$ cat config.mk
export PLATFORM = asap7
export DESIGN_NAME = alu_iterative
export DESIGN_NICKNAME = d
export VERILOG_FILES = /design/src/rtl/alu_pkg.sv /design/src/rtl/alu_muldiv_core.sv /design/src/rtl/alu_iterative.sv
export SDC_FILE = /design/constraint.sdc
export NUM_CORES = 1
export LEC_CHECK = 0
export ABC_CLOCK_PERIOD_IN_PS = 654
export BUFFER_PORTS_ARGS = -buffer_cell BUFx3_ASAP7_75t_R
export CORE_UTILIZATION = 45
export CORNER = TC
export CTS_CLUSTER_SIZE = 20
export DETAILED_ROUTE_END_ITERATION = 12
export GPL_ROUTABILITY_DRIVEN = 0
export PLACE_DENSITY = 0.66
export SETUP_SLACK_MARGIN = 30.0
export SYNTH_ARGS = -nofsm -noshare
export SYNTH_HDL_FRONTEND = slang
export SYNTH_SLANG_ARGS = --single-unit
$ cat constraint.sdc
# times in ps, capacitances in fF
create_clock -name Clk -period 654 [get_ports Clk]
set_input_delay 98.1 -clock Clk [delete_from_list [all_inputs] [get_ports Clk]]
set_output_delay 98.1 -clock Clk [all_outputs]
set_load 0.5 [all_outputs]
$ cat src/rtl/alu_pkg.sv
// Shared opcodes, FSM state encoding and opcode classification for alu_iterative.
// ALU_ITERATIVE_DIV_EN selects whether DIV/DIVU run on the iterative datapath.
package alu_pkg;

    localparam logic [3:0] OP_AND   = 4'b0000;
    localparam logic [3:0] OP_OR    = 4'b0001;
    localparam logic [3:0] OP_ADD   = 4'b0010;
    localparam logic [3:0] OP_XOR   = 4'b0011;
    localparam logic [3:0] OP_NOR   = 4'b0100;
    localparam logic [3:0] OP_SUB   = 4'b0101;
    localparam logic [3:0] OP_SLT   = 4'b0110;
    localparam logic [3:0] OP_SLTU  = 4'b0111;
    localparam logic [3:0] OP_SLL   = 4'b1000;
    localparam logic [3:0] OP_SRL   = 4'b1001;
    localparam logic [3:0] OP_SRA   = 4'b1010;
    localparam logic [3:0] OP_MULT  = 4'b1011;
    localparam logic [3:0] OP_MULTU = 4'b1100;
    localparam logic [3:0] OP_DIV   = 4'b1101;
    localparam logic [3:0] OP_DIVU  = 4'b1110;
    localparam logic [3:0] OP_PASSB = 4'b1111;

    typedef enum logic [1:0] {
        ST_IDLE = 2'd0,
        ST_RUN  = 2'd1,
        ST_FIX  = 2'd2
    } state_t;

    function automatic logic is_iterative(input logic [3:0] op);
        case (op)
            OP_MULT, OP_MULTU: is_iterative = 1'b1;
`ifdef ALU_ITERATIVE_DIV_EN
            OP_DIV, OP_DIVU:   is_iterative = 1'b1;
`endif
            default:           is_iterative = 1'b0;
        endcase
    endfunction

    function automatic logic is_signed_op(input logic [3:0] op);
        is_signed_op = (op == OP_MULT) || (op == OP_DIV);
    endfunction

endpackage

$ cat src/rtl/alu_muldiv_core.sv
// Unsigned shift-add multiplier / restoring divider over magnitudes, one step per cycle.
// The divide step exists only when ALU_ITERATIVE_DIV_EN is defined.
module alu_muldiv_core #(
    parameter int WIDTH = 32
) (
    input  logic             i_clk,
    input  logic             i_reset,
    input  logic             i_load,
    input  logic             i_step,
    input  logic             i_is_div,
    input  logic [WIDTH-1:0] i_op_a,
    input  logic [WIDTH-1:0] i_op_b,
    output logic             o_last,
    output logic [WIDTH-1:0] o_hi,
    output logic [WIDTH-1:0] o_lo
);
    localparam int CNT_W = $clog2(WIDTH);

    logic [CNT_W-1:0] r_cnt;
    logic [WIDTH-1:0] r_hi;
    logic [WIDTH-1:0] r_lo;
    logic [WIDTH-1:0] r_md;
    logic [WIDTH:0]   w_mul_sum;
    logic [WIDTH-1:0] w_hi_next;
    logic [WIDTH-1:0] w_lo_next;

`ifdef ALU_ITERATIVE_DIV_EN
    logic             r_is_div;
    logic [WIDTH:0]   w_div_trial;
`else
    logic             w_unused_div;
    assign w_unused_div = i_is_div;
`endif

    always_comb begin
        // {hi,lo} shifts right; lo starts as multiplier, ends as product low half
        w_mul_sum = {1'b0, r_hi} + (r_lo[0] ? {1'b0, r_md} : {(WIDTH+1){1'b0}});
        w_hi_next = w_mul_sum[WIDTH:1];
        w_lo_next = {w_mul_sum[0], r_lo[WIDTH-1:1]};
`ifdef ALU_ITERATIVE_DIV_EN
        // {hi,lo} shifts left; a non-negative trial difference sets the quotient bit
        w_div_trial = {r_hi, r_lo[WIDTH-1]} - {1'b0, r_md};
        if (r_is_div) begin
            if (!w_div_trial[WIDTH]) begin
                w_hi_next = w_div_trial[WIDTH-1:0];
                w_lo_next = {r_lo[WIDTH-2:0], 1'b1};
            end else begin
                w_hi_next = {r_hi[WIDTH-2:0], r_lo[WIDTH-1]};
                w_lo_next = {r_lo[WIDTH-2:0], 1'b0};
            end
        end
`endif
    end

    always_ff @(posedge i_clk) begin
        if (i_reset) begin
            r_cnt <= '0;
            r_hi  <= '0;
            r_lo  <= '0;
            r_md  <= '0;
`ifdef ALU_ITERATIVE_DIV_EN
            r_is_div <= 1'b0;
`endif
        end else if (i_load) begin
            r_cnt <= CNT_W'(WIDTH - 1);
            r_hi  <= '0;
            r_lo  <= i_op_a;
            r_md  <= i_op_b;
`ifdef ALU_ITERATIVE_DIV_EN
            r_is_div <= i_is_div;
`endif
        end else if (i_step) begin
            r_hi <= w_hi_next;
            r_lo <= w_lo_next;
            if (r_cnt != '0) begin
                r_cnt <= r_cnt - 1'b1;
            end
        end
    end

    assign o_last = (r_cnt == '0);
    assign o_hi   = r_hi;
    assign o_lo   = r_lo;

endmodule

$ cat src/rtl/alu_iterative.sv
// Multi-cycle ALU: single-cycle logic/shift ops plus iterative MULT/MULTU (and DIV/DIVU
// when ALU_ITERATIVE_DIV_EN is defined) behind a Start/Busy/Done handshake.
//   state   | meaning
//   ST_IDLE | waiting for Start; single-cycle ops complete here
//   ST_RUN  | one multiply/divide step per cycle
//   ST_FIX  | sign correction and result write-back
module alu_iterative #(
    parameter int WIDTH = 32
) (
    input  logic             Clk,
    input  logic             Reset,
    input  logic             Start,
    input  logic [3:0]       ALUControl,
    input  logic [WIDTH-1:0] A,
    input  logic [WIDTH-1:0] B,
    output logic [WIDTH-1:0] ALUResult,
    output logic [WIDTH-1:0] HiResult,
    output logic             Zero,
    output logic             Overflow,
    output logic             Busy,
    output logic             Done
);
    import alu_pkg::*;

    localparam int SHAMT_W = $clog2(WIDTH);
    localparam int MSB     = WIDTH - 1;

    state_t           r_state;
    logic [WIDTH-1:0] r_alu_result;
    logic [WIDTH-1:0] r_hi_result;
    logic             r_overflow;
    logic             r_done;
    logic             r_neg_lo;
`ifdef ALU_ITERATIVE_DIV_EN
    logic             r_is_div;
    logic             r_neg_hi;
    logic             r_div0;
`endif

    logic             w_load;
    logic             w_iter;
    logic             w_is_div;
    logic             w_a_neg;
    logic             w_b_neg;
    logic [WIDTH-1:0] w_a_mag;
    logic [WIDTH-1:0] w_b_mag;
    logic             w_core_last;
    logic [WIDTH-1:0] w_core_hi;
    logic [WIDTH-1:0] w_core_lo;
    logic [SHAMT_W-1:0] w_shamt;
    logic [WIDTH-1:0] w_sum;
    logic [WIDTH-1:0] w_diff;
    logic [WIDTH-1:0] w_sc_result;
    logic             w_sc_ovf;
    logic [2*WIDTH-1:0] w_prod_raw;
    logic [2*WIDTH-1:0] w_prod;
    logic [WIDTH-1:0] w_fix_lo;
    logic [WIDTH-1:0] w_fix_hi;

    always_comb begin
        w_iter   = is_iterative(ALUControl);
        w_load   = Start && (r_state == ST_IDLE) && w_iter;
        w_is_div = (ALUControl == OP_DIV) || (ALUControl == OP_DIVU);
        w_a_neg  = is_signed_op(ALUControl) && A[MSB];
        w_b_neg  = is_signed_op(ALUControl) && B[MSB];
        w_a_mag  = w_a_neg ? -A : A;
        w_b_mag  = w_b_neg ? -B : B;
    end

    always_comb begin
        w_shamt     = A[SHAMT_W-1:0];
        w_sum       = A + B;
        w_diff      = A - B;
        w_sc_result = '0;
        w_sc_ovf    = 1'b0;
        case (ALUControl)
            OP_AND:   w_sc_result = A & B;
            OP_OR:    w_sc_result = A | B;
            OP_ADD: begin
                w_sc_result = w_sum;
                w_sc_ovf    = (A[MSB] == B[MSB]) && (w_sum[MSB] != A[MSB]);
            end
            OP_XOR:   w_sc_result = A ^ B;
            OP_NOR:   w_sc_result = ~(A | B);
            OP_SUB: begin
                w_sc_result = w_diff;
                w_sc_ovf    = (A[MSB] != B[MSB]) && (w_diff[MSB] != A[MSB]);
            end
            OP_SLT:   w_sc_result = {{(WIDTH-1){1'b0}}, ($signed(A) < $signed(B))};
            OP_SLTU:  w_sc_result = {{(WIDTH-1){1'b0}}, (A < B)};
            OP_SLL:   w_sc_result = B << w_shamt;
            OP_SRL:   w_sc_result = B >> w_shamt;
            OP_SRA:   w_sc_result = WIDTH'($signed(B) >>> w_shamt);
            OP_PASSB: w_sc_result = B;
            default:  w_sc_result = '0;
        endcase
    end

    always_comb begin
        w_prod_raw = {w_core_hi, w_core_lo};
        w_prod     = r_neg_lo ? -w_prod_raw : w_prod_raw;
        w_fix_lo   = w_prod[WIDTH-1:0];
        w_fix_hi   = w_prod[2*WIDTH-1:WIDTH];
`ifdef ALU_ITERATIVE_DIV_EN
        // divide-by-zero forces an all-ones quotient; remainder already equals |A|
        if (r_is_div) begin
            w_fix_lo = r_div0 ? {WIDTH{1'b1}} : (r_neg_lo ? -w_core_lo : w_core_lo);
            w_fix_hi = r_neg_hi ? -w_core_hi : w_core_hi;
        end
`endif
    end

    alu_muldiv_core #(
        .WIDTH(WIDTH)
    ) u_muldiv_core (
        .i_clk    (Clk),
        .i_reset  (Reset),
        .i_load   (w_load),
        .i_step   (r_state == ST_RUN),
        .i_is_div (w_is_div),
        .i_op_a   (w_a_mag),
        .i_op_b   (w_b_mag),
        .o_last   (w_core_last),
        .o_hi     (w_core_hi),
        .o_lo     (w_core_lo)
    );

    always_ff @(posedge Clk) begin
        if (Reset) begin
            r_state      <= ST_IDLE;
            r_alu_result <= '0;
            r_hi_result  <= '0;
            r_overflow   <= 1'b0;
            r_done       <= 1'b0;
            r_neg_lo     <= 1'b0;
`ifdef ALU_ITERATIVE_DIV_EN
            r_is_div     <= 1'b0;
            r_neg_hi     <= 1'b0;
            r_div0       <= 1'b0;
`endif
        end else begin
            r_done <= 1'b0;
            case (r_state)
                ST_IDLE: begin
                    if (Start) begin
                        if (w_iter) begin
                            r_state  <= ST_RUN;
                            r_neg_lo <= w_a_neg ^ w_b_neg;
`ifdef ALU_ITERATIVE_DIV_EN
                            r_is_div <= w_is_div;
                            r_neg_hi <= w_a_neg;
                            r_div0   <= (B == '0);
`endif
                        end else begin
                            r_alu_result <= w_sc_result;
                            r_hi_result  <= '0;
                            r_overflow   <= w_sc_ovf;
                            r_done       <= 1'b1;
                        end
                    end
                end
                ST_RUN: begin
                    if (w_core_last) begin
                        r_state <= ST_FIX;
                    end
                end
                ST_FIX: begin
                    r_alu_result <= w_fix_lo;
                    r_hi_result  <= w_fix_hi;
                    r_overflow   <= 1'b0;
                    r_done       <= 1'b1;
                    r_state      <= ST_IDLE;
                end
                default: r_state <= ST_IDLE;
            endcase
        end
    end

    assign ALUResult = r_alu_result;
    assign HiResult  = r_hi_result;
    assign Zero      = (r_alu_result == '0);
    assign Overflow  = r_overflow;
    assign Busy      = (r_state != ST_IDLE);
    assign Done      = r_done;

endmodule
## Yosys cells after proc, flatten, opt, wreduce, memory -nomap -nowiden

Cells that the tools add are included.
Widths: inputs -> output; s select.

- $add $sub $neg: 7
- Multipliers: 0
- Div/mod/pow operators: 0
- Order comparisons: 2
- Equality and inequality tests: 24
- Shifts and indexed selects: 3
- Mux-type cells: 28
- Bitwise gates (word level): 5
- Reductions and logical operators: 22

Operator list:

| cell | number |
|---|---|
| $pmux 32 s12 | 1 |
| $mux 32 | 9 |
| $pmux 32 s2 | 2 |
| $lt 32x32->1 | 2 |
| $mux 64 | 1 |
| $neg 32->32 | 2 |
| $neg 64->64 | 1 |
| $add 32x33->33 | 1 |
| $add 32x32->32 | 1 |
| $and 32x32->32 | 1 |
| $logic_not 32->1 | 1 |
| $not 32->32 | 1 |
| $or 32x32->32 | 1 |
| $shl 32x5->32 | 1 |
| $shr 32x5->32 | 1 |
| $sshr 32x5->32 | 1 |
| $sub 32x32->32 | 1 |
| $xor 32x32->32 | 1 |
| $eq 4x4->1 const B | 7 |
| $eq 4x3->1 const B | 4 |
| $mux 5 | 3 |
| $reduce_and 3->1 | 3 |
| $eq 4x2->1 const B | 2 |
| $ne 2x2->1 const B | 4 |
| 20 further kinds | 39 |

- Flip-flop bits (word level): 170
- Bits in latches: 0
- Bits in writable memories: 0
- Memory bits (read-only): 0
- Input port bits: 71
- Output and inout port bits: 68
- Logic and storage cells: 101
- Memories kept: 0

## Logic depth before layout (Yosys ltp)

Gate-level depths: netlist of the first run.

- Word-level depth: 7
- Gate-level depth with buffers: 19
- Mapped depth without buffers: 15

## By module

A second synthesis of the first run with hierarchy kept.

- Cells, all modules: 3450
- Area, all modules: 383.425 um^2

Modules (own cells, without submodules):

| module | times used | cells each | area an instance (um^2) | seq. area each (um^2) |
|---|---|---|---|---|
| alu_iterative | 1 | 2388 | 256.083 | 20.120 |
| alu_muldiv_core | 1 | 1062 | 127.342 | 29.452 |

## Worst setup path before layout of the first run

Ideal clock, no wire load.

- Path type: flip-flop to flip-flop
- Start point: reg u_muldiv_core.r_lo[0] (netlist: u_muldiv_core.o_lo[0])
- End point: reg u_muldiv_core.r_hi[30] (netlist: u_muldiv_core.o_hi[30])
- Setup time: 19.8 ps
- Arrival: 676.0 ps
- Required time: 634.2 ps
- Setup slack: -41.8 ps
- Cell stages (with the launch flop): 20
- Buffers on the path: 6
- Clock period less this slack: 695.8 ps
- Cells stage by stage: DFFHQNx1 -> BUFx2 -> BUFx2 -> BUFx2 -> BUFx2 -> BUFx2 -> BUFx2 -> OR2x2 -> FAx1 -> FAx1 -> AO221x1 -> OAI21x1 -> AO32x1 -> OAI21x1 -> AOI21x1 -> AO211x2 -> AO32x1 -> OAI21x1 -> AND5x1 -> OA31x2

- Longest elaborated chain between the ends: 2

RTL lines:

| item | line | RTL |
|---|---|---|
| start, declared | alu_muldiv_core.sv:21 | `logic [WIDTH-1:0] r_lo;` |
| start signal, assigned | alu_muldiv_core.sv:67 | `r_lo <= i_op_a;` |
| start signal, assigned | alu_muldiv_core.sv:74 | `r_lo <= w_lo_next;` |
| $mux 32 | alu_muldiv_core.sv:37 | `w_mul_sum = {1'b0, r_hi} + (r_lo[0] ? {1'b0, r_md} : {(WIDTH+1){1'b0}});` |
| $add 32x33->33 | alu_muldiv_core.sv:37 |  |
| end signal, assigned | alu_muldiv_core.sv:73 | `r_hi <= w_hi_next;` |
| end, declared | alu_muldiv_core.sv:20 | `logic [WIDTH-1:0] r_hi;` |

Every way passes these cells.
A chain may end at the register's enable or synchronous reset.

## Worst setup path in the final report of the first run

Same ends and word-level chain as after synthesis.

==> impl_metrics.csv, run 1 <==
group,metric,value,unit
status,status,"completed",
final_layout,mostFrequentLayoutCells,"AO21x1, AND2x2, INVx1",
clock_tree,cts_resized,0,
timing,fin_crit_sh,88.9,%
route,wl_per_cell,3.63,µm
timing,finalSetupTns,0,ps
floorplanning,dieWidth,29.9,µm
power_and_ir_drop,power_leakage,336,nW
yosys,syn-cell-area,349,µm²
setup_path,worst_r2r_path_depth,11,
route,wl_m3,5710,µm
worst_hold_path,min_path_type,"reg2reg",
timing,max_slew_margin,28.1,%
route,wl_m2,3730,µm
job,cap_violations,0,
timing,worst_slack,72.4,ps
grt,overflow,0,
setup_path,crit_required,717,ps
final_layout,syn2layout_area_growth,3.49,%
route,wl,12000,µm
grt,grtUsageTotal,15.5,%
placed_design,dp_hpwl,9470,µm
yosys,yosysSeqAreaShare,14.2,%
clock_tree,h-tree-depth,4,
final_layout,num_antenna_cells,0,
final_layout,layout_commonest_cell,"AO21x1",
setup_path,cp-end-kind,"register",
yosys,netlist_instances,3107,
grt,grt_pass1_wl,16900,µm
route,firstDrtPassIters,4,
clock_tree,clockRootBuffer,"BUFx8",
timing,rsz0062_at_grt,"no",
route,ant_nets,0,
floorplanning,io_pins,139,
final_layout,num-fill-cells,3910,
final_layout,final_cells,3302,
floorplanning,core.rowCount,102,
timing,worst_pin_slew,230,ps
clock_tree,cts.hold.buffers_added,0,
grt,grt_pass1_vias,27000,
clock_tree,clockBufferDepth,2,
yosys,yosys_register_bits,170,
route,drtIter0Drc,899,
yosys,syn_nets,3183,
final_layout,drive_above_1_share,42.7,%
setup_path,crit_path_max_fanout,77,
placed_design,place_inst,3270,
clock_tree,cts_inserted_buffers,17,
timing,hold_viol_final,0,
floorplanning,start_util,45.6,%
grt,grt_max_degree,89,
worst_hold_path,hold_path_depth,1,
setup_path,r2r-start,"u_muldiv_core.o_lo[0]",
yosys,synth.distinct_cells,40,
timing,fmax,1720,MHz
clock_tree,worst_skew_pair.late_latency,81,ps
timing,skew,7.04,ps
setup_path,r2r_setup_slack,72,ps
power_and_ir_drop,power_density,3320,nW/µm²
clock_tree,tritoncts,"built",
route,vias,31500,
route,wl_m4,1800,µm
floorplanning,fp.coreArea,766,µm²
route,drcViolationCount,0,
clock_tree,clk_transition_reported_paths,14,ps
timing,drv_slew,0,
floorplanning,die_y,29.9,µm
yosys,synth_ff_type,"DFFHQNx1",
clock_tree,cts_setup_buffers,0,
yosys,avgSynthCellArea,0.112,µm²
timing,fin_crit,582,ps
worst_hold_path,holdPathEnd,"HiResult[24]",
power_and_ir_drop,peakVddDrop,2.47,mV
yosys,yosys_warnings,1,
placed_design,dp_slack,63.5,ps
placed_design,portBuffers,138,
setup_path,crit_type,"reg2reg",
clock_tree,clkSinkCount,170,
floorplanning,dieArea,891,µm²
setup_path,critical_path.startpoint_type,"register",
final_layout,num-nets-final,3109,
setup_path,worstReg2RegEnd,"u_muldiv_core.o_hi[30]",
setup_path,arrival,645,ps
yosys,async_flop_share,0,%
worst_hold_path,min-delay-start,"HiResult[24]",
timing,holdWs,51.8,ps
route,routed_via_density,9.55,
route,top_layer,"M6",
timing,setup_violations,0,
==> flip-flops by register name (all words and copies together) (netlist names) <==
signal and flops:
u_muldiv_core.r_md 32, Done 1, u_muldiv_core.o_lo 32, r_neg_lo 1
u_muldiv_core.r_cnt 5, r_state 2, ALUResult 32, u_muldiv_core.o_hi 32
HiResult 32, Overflow 1
==> through the flow <==
step	area (µm²)	utilization [%]	power, mW
floorplan	350	-	0.746
detailed placement	353	46.1	0.832
global route	361	47.2	1.22
global placement	353	46.1	0.831
finish	361	47.2	1.20
CTS	361	47.2	1.19
==> where the power goes <==
group          leakage (nW)  internal, mW  switching (mW)  total [mW]
Sequential             37.8         0.328          0.0201       0.348
Clock                  11.3         0.214           0.149       0.363
Combinational           287         0.223           0.265       0.488
Total                   336         0.765           0.433        1.20
==> cell usage after synthesis (all sizes together) (7+ instances only) <==
cell type,instances,share of area [%]
AOI211,36,1.8
OAI21,63,2.1
OAI22,30,1.3
AOI22,16,0.67
NOR2,134,3.4
NAND2,167,4.2
BUF,282,5.9
OR3,114,2.9
OR2,94,2.4
XNOR2,189,8.7
AOI221,10,0.58
AND4,42,1.2
AND2,247,6.2
DFFHQN,170,14
OR4,31,0.91
INV,215,2.7
AO221,70,2.9
OA211,210,7.0
OR5,7,0.23
AO211,13,0.87
AND5,22,0.73
XOR2,63,2.9
OA21,154,4.5
MAJ,69,2.6
AND3,124,3.1
OA22,21,0.88
AO22,30,1.1
AOI21,66,2.2
AO32,59,2.0
AO21,326,8.2
==> how the worst max path moves through the flow <==
stage                                startpoint                      to  slack [ps]
final                     u_muldiv_core.o_lo[0]  u_muldiv_core.o_hi[30]          72
after global routing      u_muldiv_core.o_lo[0]  u_muldiv_core.o_hi[30]          70
after CTS                 u_muldiv_core.o_lo[0]  u_muldiv_core.o_hi[30]          96
after detailed placement                   A[6]           ALUResult[31]          63
after global placement                     A[6]           ALUResult[31]          67
after floorplan           u_muldiv_core.o_lo[0]  u_muldiv_core.o_hi[30]          33
==> worst max-delay path, stage by stage, from the launching register on <==
cell      delay, ps
DFFHQNx3         85
BUFx6f           45
NOR2x1           39
XNOR2x2          44
AO32x1           44
OA21x2           31
OA211x2          40
AO211x2          29
AO32x1           48
OAI21x1          21
AND5x1           44
OA31x2           31
==> final cells by class <==
| class | instances | area [µm²] | share of cell area (%) |
|---|---|---|---|
| clock inverter | 11 | 1.98 | 0.549 |
| inverter | 215 | 9.45 | 2.61 |
| multi-input combinational | 2440 | 270 | 74.6 |
| clock buffer | 21 | 6.27 | 1.73 |
| sequential | 170 | 49.6 | 13.7 |
| timing repair buffer | 189 | 17.0 | 4.70 |
| tap | 256 | 7.46 | 2.07 |
==> per-layer routing <==
metal / vias up / GRT usage [%]
M3: 3078 / 31.3
M4: 378 / 4.55
M6: 0 / 0.00692
M2: 17100 / 33.5
M7: - / 0.00622
M1: 11000 / -
M5: 16 / 6.14
==> cell families after synthesis <==
group / after synthesis / synth area share (%)
compound gates: 1122 / 37.1
simple gates: 992 / 25.6
buf+inv: 497 / 8.59
xor+xnor: 252 / 11.6
flops: 170 / 14.2
fa+ha+maj: 74 / 2.89
No activity file was read; power rests on OpenSTA's default activity.
==> inputs of run 2 (changes only) <==
--- a/config.mk
+++ b/config.mk
@@ -5,6 +5,7 @@
 export SDC_FILE = /design/constraint.sdc
 export NUM_CORES = 1
 export LEC_CHECK = 0
+export ABC_AREA = 1
 export ABC_CLOCK_PERIOD_IN_PS = 654
 export BUFFER_PORTS_ARGS = -buffer_cell BUFx3_ASAP7_75t_R
 export CORE_UTILIZATION = 45
==> impl_metrics.csv, run 2 <==
group,metric,value,unit
clock_tree,clockBufferDepth,2,
yosys,yosys_warnings,1,
worst_hold_path,min-delay-start,"B[29]",
yosys,avgSynthCellArea,0.104,µm²
route,wl_per_cell,3.07,µm
worst_hold_path,hold_path_depth,3,
route,ant_nets,0,
clock_tree,clk_transition_reported_paths,14,ps
clock_tree,cts.hold.buffers_added,0,
setup_path,arrival,547,ps
timing,worst_pin_slew,263,ps
yosys,synth-compound-area-share,37.5,%
yosys,syn-cell-area,391,µm²
final_layout,num-fill-cells,4727,
timing,max_slew_margin,17.9,%
setup_path,path_buf_inv,3,
setup_path,crit_required,721,ps
yosys,synth_ff_type,"DFFHQNx1",
route,firstDrtPassIters,4,
floorplanning,start_util,45.6,%
timing,holdWs,51.8,ps
setup_path,crit_path_max_fanout,23,
grt,overflow,0,
final_layout,num-nets-final,3804,
yosys,yosysSeqAreaShare,12.7,%
route,wl_m4,1920,µm
clock_tree,tritoncts,"built",
setup_path,crit_family,"simple AND/OR/NAND/NOR gates",
final_layout,layout_commonest_cell,"INVx1",
placed_design,dp_hpwl,10200,µm
grt,grt_pass1_wl,17500,µm
floorplanning,fp.coreArea,858,µm²
clock_tree,worst_skew_pair.late_latency,82,ps
floorplanning,dieWidth,31.5,µm
power_and_ir_drop,p_int,0.768,mW
final_layout,drive_above_1_share,26.2,%
yosys,synth-xor-area-share,5.73,%
clock_tree,cts_setup_buffers,0,
setup_path,path_cells,"BUFx3, XNOR2x2, INVx3, NOR2x1, AND2x2, NAND2x1, AOI21x1, OAI21x1, NAND2x1, INVx1, FAx1, NAND2x1, AND4x1, AND4x1, NAND2x1, OAI21x1, AOI21x1",
power_and_ir_drop,total_power,1.27,mW
yosys,syn_nets,3824,
setup_path,r2r_setup_slack,198,ps
power_and_ir_drop,p_sw_share,39.7,%
setup_path,cp-end-kind,"register",
yosys,async_flop_share,0,%
route,drcViolationCount,0,
power_and_ir_drop,power_leakage,370,nW
setup_path,crit_type,"in2reg",
power_and_ir_drop,pwr-share-seq,27.1,%
power_and_ir_drop,combPwrFrac,43.0,%
timing,drv_slew,0,
timing,fin_crit_sh,73.4,%
floorplanning,core.rowCount,108,
yosys,netlist_instances,3748,
clock_tree,clockRootBuffer,"BUFx8",
timing,hold_viol_final,0,
placed_design,dp_slack,104,ps
grt,grtUsageTotal,14.5,%
power_and_ir_drop,p_sw,0.506,mW
floorplanning,die_y,31.5,µm
yosys,ys_top_cells_by_count,"INVx1, NAND2x1, AOI21x1, NOR2x1, OAI21x1",
setup_path,crit_path_max_incr_delay,60,ps
clock_tree,h-tree-depth,4,
setup_path,critical_path.startpoint_type,"input pin",
setup_path,slowest_stage,"XNOR2x2",
power_and_ir_drop,power_density,3150,nW/µm²
setup_path,worst_r2r_path_depth,13,
route,wl_m2,4360,µm
yosys,yosysTopAreaCell,"DFFHQNx1",
timing,setup_violations,0,
yosys,synth.distinct_cells,54,
timing,skew,9.15,ps
power_and_ir_drop,p_clk_share,29.9,%
yosys,synth_top_area_share,12.7,%
route,vias,33300,
yosys,yosysMostFrequentCell,"INVx1",
timing,rsz0062_at_grt,"no",
floorplanning,dieArea,991,µm²
route,drtIter0Drc,700,
final_layout,syn2layout_area_growth,3.54,%
worst_hold_path,holdPathEnd,"u_muldiv_core.r_md[29]",
yosys,synth_comb_area_leader,"compound AO/OA/AOI/OAI gates",
grt,grt_pass1_vias,27800,
placed_design,portBuffers,138,
floorplanning,io_pins,139,
yosys,synthAdderAreaFrac,0.428,%
final_layout,num_antenna_cells,0,
clock_tree,cts_resized,0,
route,routed_via_density,8.29,
clock_tree,cts_inserted_buffers,17,
power_and_ir_drop,peakVddDrop,2.72,mV
setup_path,cpMostUsedCell,"NAND2x1",
timing,fmax,2080,MHz
worst_hold_path,min_path_type,"in2reg",
yosys,synth_area_leaders,"DFFHQNx1, AOI21x1, OAI21x1, NAND2x1, NOR2x1",
route,wl,12300,µm
status,status,"completed",
timing,worst_slack,174,ps
route,wl_m3,5640,µm
setup_path,r2r-start,"u_muldiv_core.o_lo[0]",
setup_path,worstReg2RegEnd,"u_muldiv_core.o_hi[28]",
job,cap_violations,0,
grt,grt_max_degree,74,
final_layout,mostFrequentLayoutCells,"INVx1, NAND2x1, AOI21x1",
timing,fin_crit,480,ps
yosys,yosys_register_bits,170,
timing,finalSetupTns,0,ps
yosys,yosys.area_share.simple,33.4,%
clock_tree,clkSinkCount,170,
-- run 2: changes by cell type after synthesis, sizes merged, moves of 163 or more --
cell   delta
NAND2   +305
AOI21   +289
OAI21   +276
INV     +271
NOR2    +245
OA211   -197
XNOR2   -163
-- run 2: power by group through the flow --
stage | sequential, mW | clock, mW | combinational, mW
global placement | 0.354 | 0 | 0.537
CTS | 0.345 | 0.384 | 0.540
floorplan | 0.348 | 0 | 0.456
global route | 0.345 | 0.393 | 0.564
detailed placement | 0.354 | 0 | 0.539
finish | 0.345 | 0.381 | 0.548
-- run 2: area by class of cell --
| class | count | area (µm²) | share of cell area, % |
|---|---|---|---|
| Clock buffer | 21 | 6.82 | 1.68 |
| Timing Repair Buffer | 170 | 15.4 | 3.79 |
| Clock inverter | 11 | 1.72 | 0.425 |
| Multi-Input combinational cell | 2883 | 302 | 74.4 |
| Sequential cell | 170 | 49.6 | 12.2 |
| Tap cell | 271 | 7.90 | 1.95 |
| Inverter | 486 | 22.2 | 5.48 |
-- run 2: worst max-delay path by stage --
stage	from	endpoint	slack, ps	depth (start not counted)
final	A[4]	ALUResult[31]	174	17
after global routing	A[4]	ALUResult[31]	162	17
after CTS	A[4]	ALUResult[31]	180	17
after detailed placement	A[4]	ALUResult[31]	104	17
after global placement	A[4]	ALUResult[31]	107	17
after floorplan	A[26]	ALUResult[31]	172	19
-- run 2: per-stage QoR --
stage	instance area, µm²	cells	util [%]
floorplan	391	3748	-
global placement	397	3980	46.2
detailed placement	397	3980	46.2
CTS	405	4012	47.2
global route	405	4012	47.2
finish	405	4012	47.2
-- run 2: cells by family after synthesis --
logic type	count (synthesis)
xor+xnor	139
flops	170
compound gates	1353
buf+inv	695
fa+ha+maj	10
simple gates	1381
-- run 2: layer usage --
| metal | global-route usage, % | part of all wire [%] |
|---|---|---|
| M6 | 0.0561 | 0.11 |
| M4 | 6.90 | 16 |
| M5 | 3.07 | 3.0 |
| M2 | 32.9 | 35 |
| M7 | 0.0948 | 0.19 |
| M3 | 27.8 | 46 |
-- run 2: tightest hold or removal path, cell delays in order --
cell,delay [ps]
BUFx3,22
AOI21x1,15
AOI21x1,9
==> inputs of run 3 (changes only) <==
--- a/config.mk
+++ b/config.mk
@@ -6,7 +6,7 @@
 export NUM_CORES = 1
 export LEC_CHECK = 0
 export ABC_AREA = 1
-export ABC_CLOCK_PERIOD_IN_PS = 654
+export ABC_CLOCK_PERIOD_IN_PS = 425
 export BUFFER_PORTS_ARGS = -buffer_cell BUFx3_ASAP7_75t_R
 export CORE_UTILIZATION = 45
 export CORNER = TC
==> constraint.sdc (replaced) <==
# times in ps, capacitances in fF
create_clock -name Clk -period 425 [get_ports Clk]
set_input_delay 63.75 -clock Clk [delete_from_list [all_inputs] [get_ports Clk]]
set_output_delay 63.75 -clock Clk [all_outputs]
set_load 0.5 [all_outputs]
==> impl_metrics.csv, run 3 (synthesis gave the netlist of run 2 again) <==
group,metric,value,unit
grt,grt_pass1_vias,29400,
clock_tree,cts.hold.buffers_added,0,
power_and_ir_drop,power_leakage,421,nW
final_layout,num_antenna_cells,0,
grt,grt_max_degree,71,
timing,drv_slew,0,
floorplanning,die_y,31.5,µm
placed_design,portBuffers,138,
grt,overflow,0,
route,vias,34900,
setup_path,arrival,471,ps
final_layout,drive_above_1_share,33.1,%
route,ant_nets,0,
floorplanning,dieArea,991,µm²
route,firstDrtPassIters,4,
clock_tree,clk_transition_reported_paths,15,ps
clock_tree,clockBufferDepth,2,
route,wl_per_cell,2.98,µm
setup_path,cp-end-kind,"register",
clock_tree,clockRootBuffer,"BUFx8",
route,drcViolationCount,0,
final_layout,num-fill-cells,4891,
setup_path,crit_path_max_incr_delay,78,ps
route,wl_m4,1940,µm
placed_design,place_inst,4304,
status,status,"completed",
timing,max_slew_margin,41.9,%
timing,fmax,2500,MHz
setup_path,path_cells,"BUFx12f, BUFx6f, OR3x2, NAND2x2, NOR2x1, AND2x2, INVx1, OAI21x1, NOR2x1, OAI21x1, AOI21x1, XNOR2x1, AOI21x1",
clock_tree,clkSinkCount,170,
job,cap_violations,0,
setup_path,critical_path.startpoint_type,"register",
floorplanning,start_util,45.6,%
power_and_ir_drop,peakVddDrop,3.21,mV
setup_path,worst_r2r_path_depth,13,
final_layout,num-nets-final,4147,
timing,rsz0062_at_grt,"yes",
timing,fin_crit,400,ps
setup_path,startpoint,"u_muldiv_core.o_lo[0]",
floorplanning,core.rowCount,108,
placed_design,dp_hpwl,11000,µm
floorplanning,io_pins,139,
final_layout,finish.utilization,51.1,%
worst_hold_path,hold_path_depth,2,
setup_path,crit_required,496,ps
grt,grtUsageTotal,15.3,%
final_layout,syn2layout_area_growth,12.2,%
route,wl,13000,µm
timing,fin_crit_sh,94.1,%
timing,skew,8.40,ps
setup_path,worstReg2RegEnd,"u_muldiv_core.o_hi[20]",
route,wl_m2,4360,µm
clock_tree,h-tree-depth,4,
final_layout,layout_commonest_cell,"BUFx3",
timing,worst_pin_slew,186,ps
timing,setup_violations,0,
setup_path,crit_type,"reg2reg",
setup_path,r2r_setup_slack,25,ps
setup_path,slowest_stage,"DFFHQNx2",
worst_hold_path,min_path_type,"in2reg",
route,drtIter0Drc,616,
final_layout,regArea,49.6,µm²
route,routed_via_density,8.01,
setup_path,worstSetupEndpoint,"u_muldiv_core.o_hi[20]",
timing,hold_viol_final,0,
setup_path,r2r-start,"u_muldiv_core.o_lo[0]",
power_and_ir_drop,power_density,4700,nW/µm²
final_layout,final_cells,4355,
clock_tree,worst_skew_pair.late_latency,83,ps
setup_path,crit_path_max_fanout,27,
clock_tree,tritoncts,"built",
clock_tree,cts_inserted_buffers,17,
final_layout,mostFrequentLayoutCells,"BUFx3, INVx1, NAND2x1",
grt,grt_pass1_wl,18300,µm
floorplanning,fp.coreArea,858,µm²
route,wl_m3,6160,µm
final_layout,multiInputGateArea,303,µm²
floorplanning,dieWidth,31.5,µm
[run 3: what timing repair did]
action / 4_1_cts / 5_1_grt
pin swaps: 0 / 24
setup buffers: 0 / 19
endpoints found under the setup margin: 4 / 24
resized for setup: 1 / 7
[run 3: worst min-delay path by stage]
stage | from | endpoint
floorplan | u_muldiv_core.r_md[1] | u_muldiv_core.r_md[1]
global placement | u_muldiv_core.r_md[29] | u_muldiv_core.r_md[29]
detailed placement | u_muldiv_core.r_md[29] | u_muldiv_core.r_md[29]
CTS | Reset | u_muldiv_core.o_lo[28]
global route | Reset | u_muldiv_core.o_lo[24]
finish | Reset | u_muldiv_core.o_lo[28]
[run 3: critical path, delay by kind of cell, from the launching register on]
kind            cells  cell delay, ps
compound gates      4              62
xor+xnor            1              25
buf+inv             3              71
flops               1              78
simple gates        5             143
[run 3: through the flow]
step	total power [mW]	hold slack, ps	cell area (µm²)	worst slack (ps)	setup TNS [ps]
3_3_place_gp	1.46	67.3	428	-10.8	-10.8
3_5_place_dp	1.46	66.5	428	-10.9	-10.9
6_report	2.06	25.8	439	24.9	0
2_1_floorplan	1.24	63.7	393	-8.51	-8.51
4_1_cts	2.05	24.3	437	31.1	0
5_1_grt	2.11	25.0	439	15.9	0
[run 3: area by class of cell]
cell class / instances / share of cell area (%)
flip-flops and latches: 170 / 11.3
clock buffers: 21 / 1.52
clock inverters: 11 / 0.538
repair buffers: 513 / 10.7
well taps: 271 / 1.80
inverters: 486 / 5.09
multi-input cells: 2883 / 69.0
[run 3: per-layer routing]
metal	global-route usage, %	share of wire, %
M2	33.2	34
M3	30.5	47
M4	6.55	15
M5	3.91	4.0
M6	0.149	0.18
M7	0	0
[run 3: where the power goes]
part	internal (mW)	switching (mW)	leakage (nW)
combinational	0.382	0.558	371
clock	0.358	0.239	12.3
sequential	0.505	0.0225	37.7
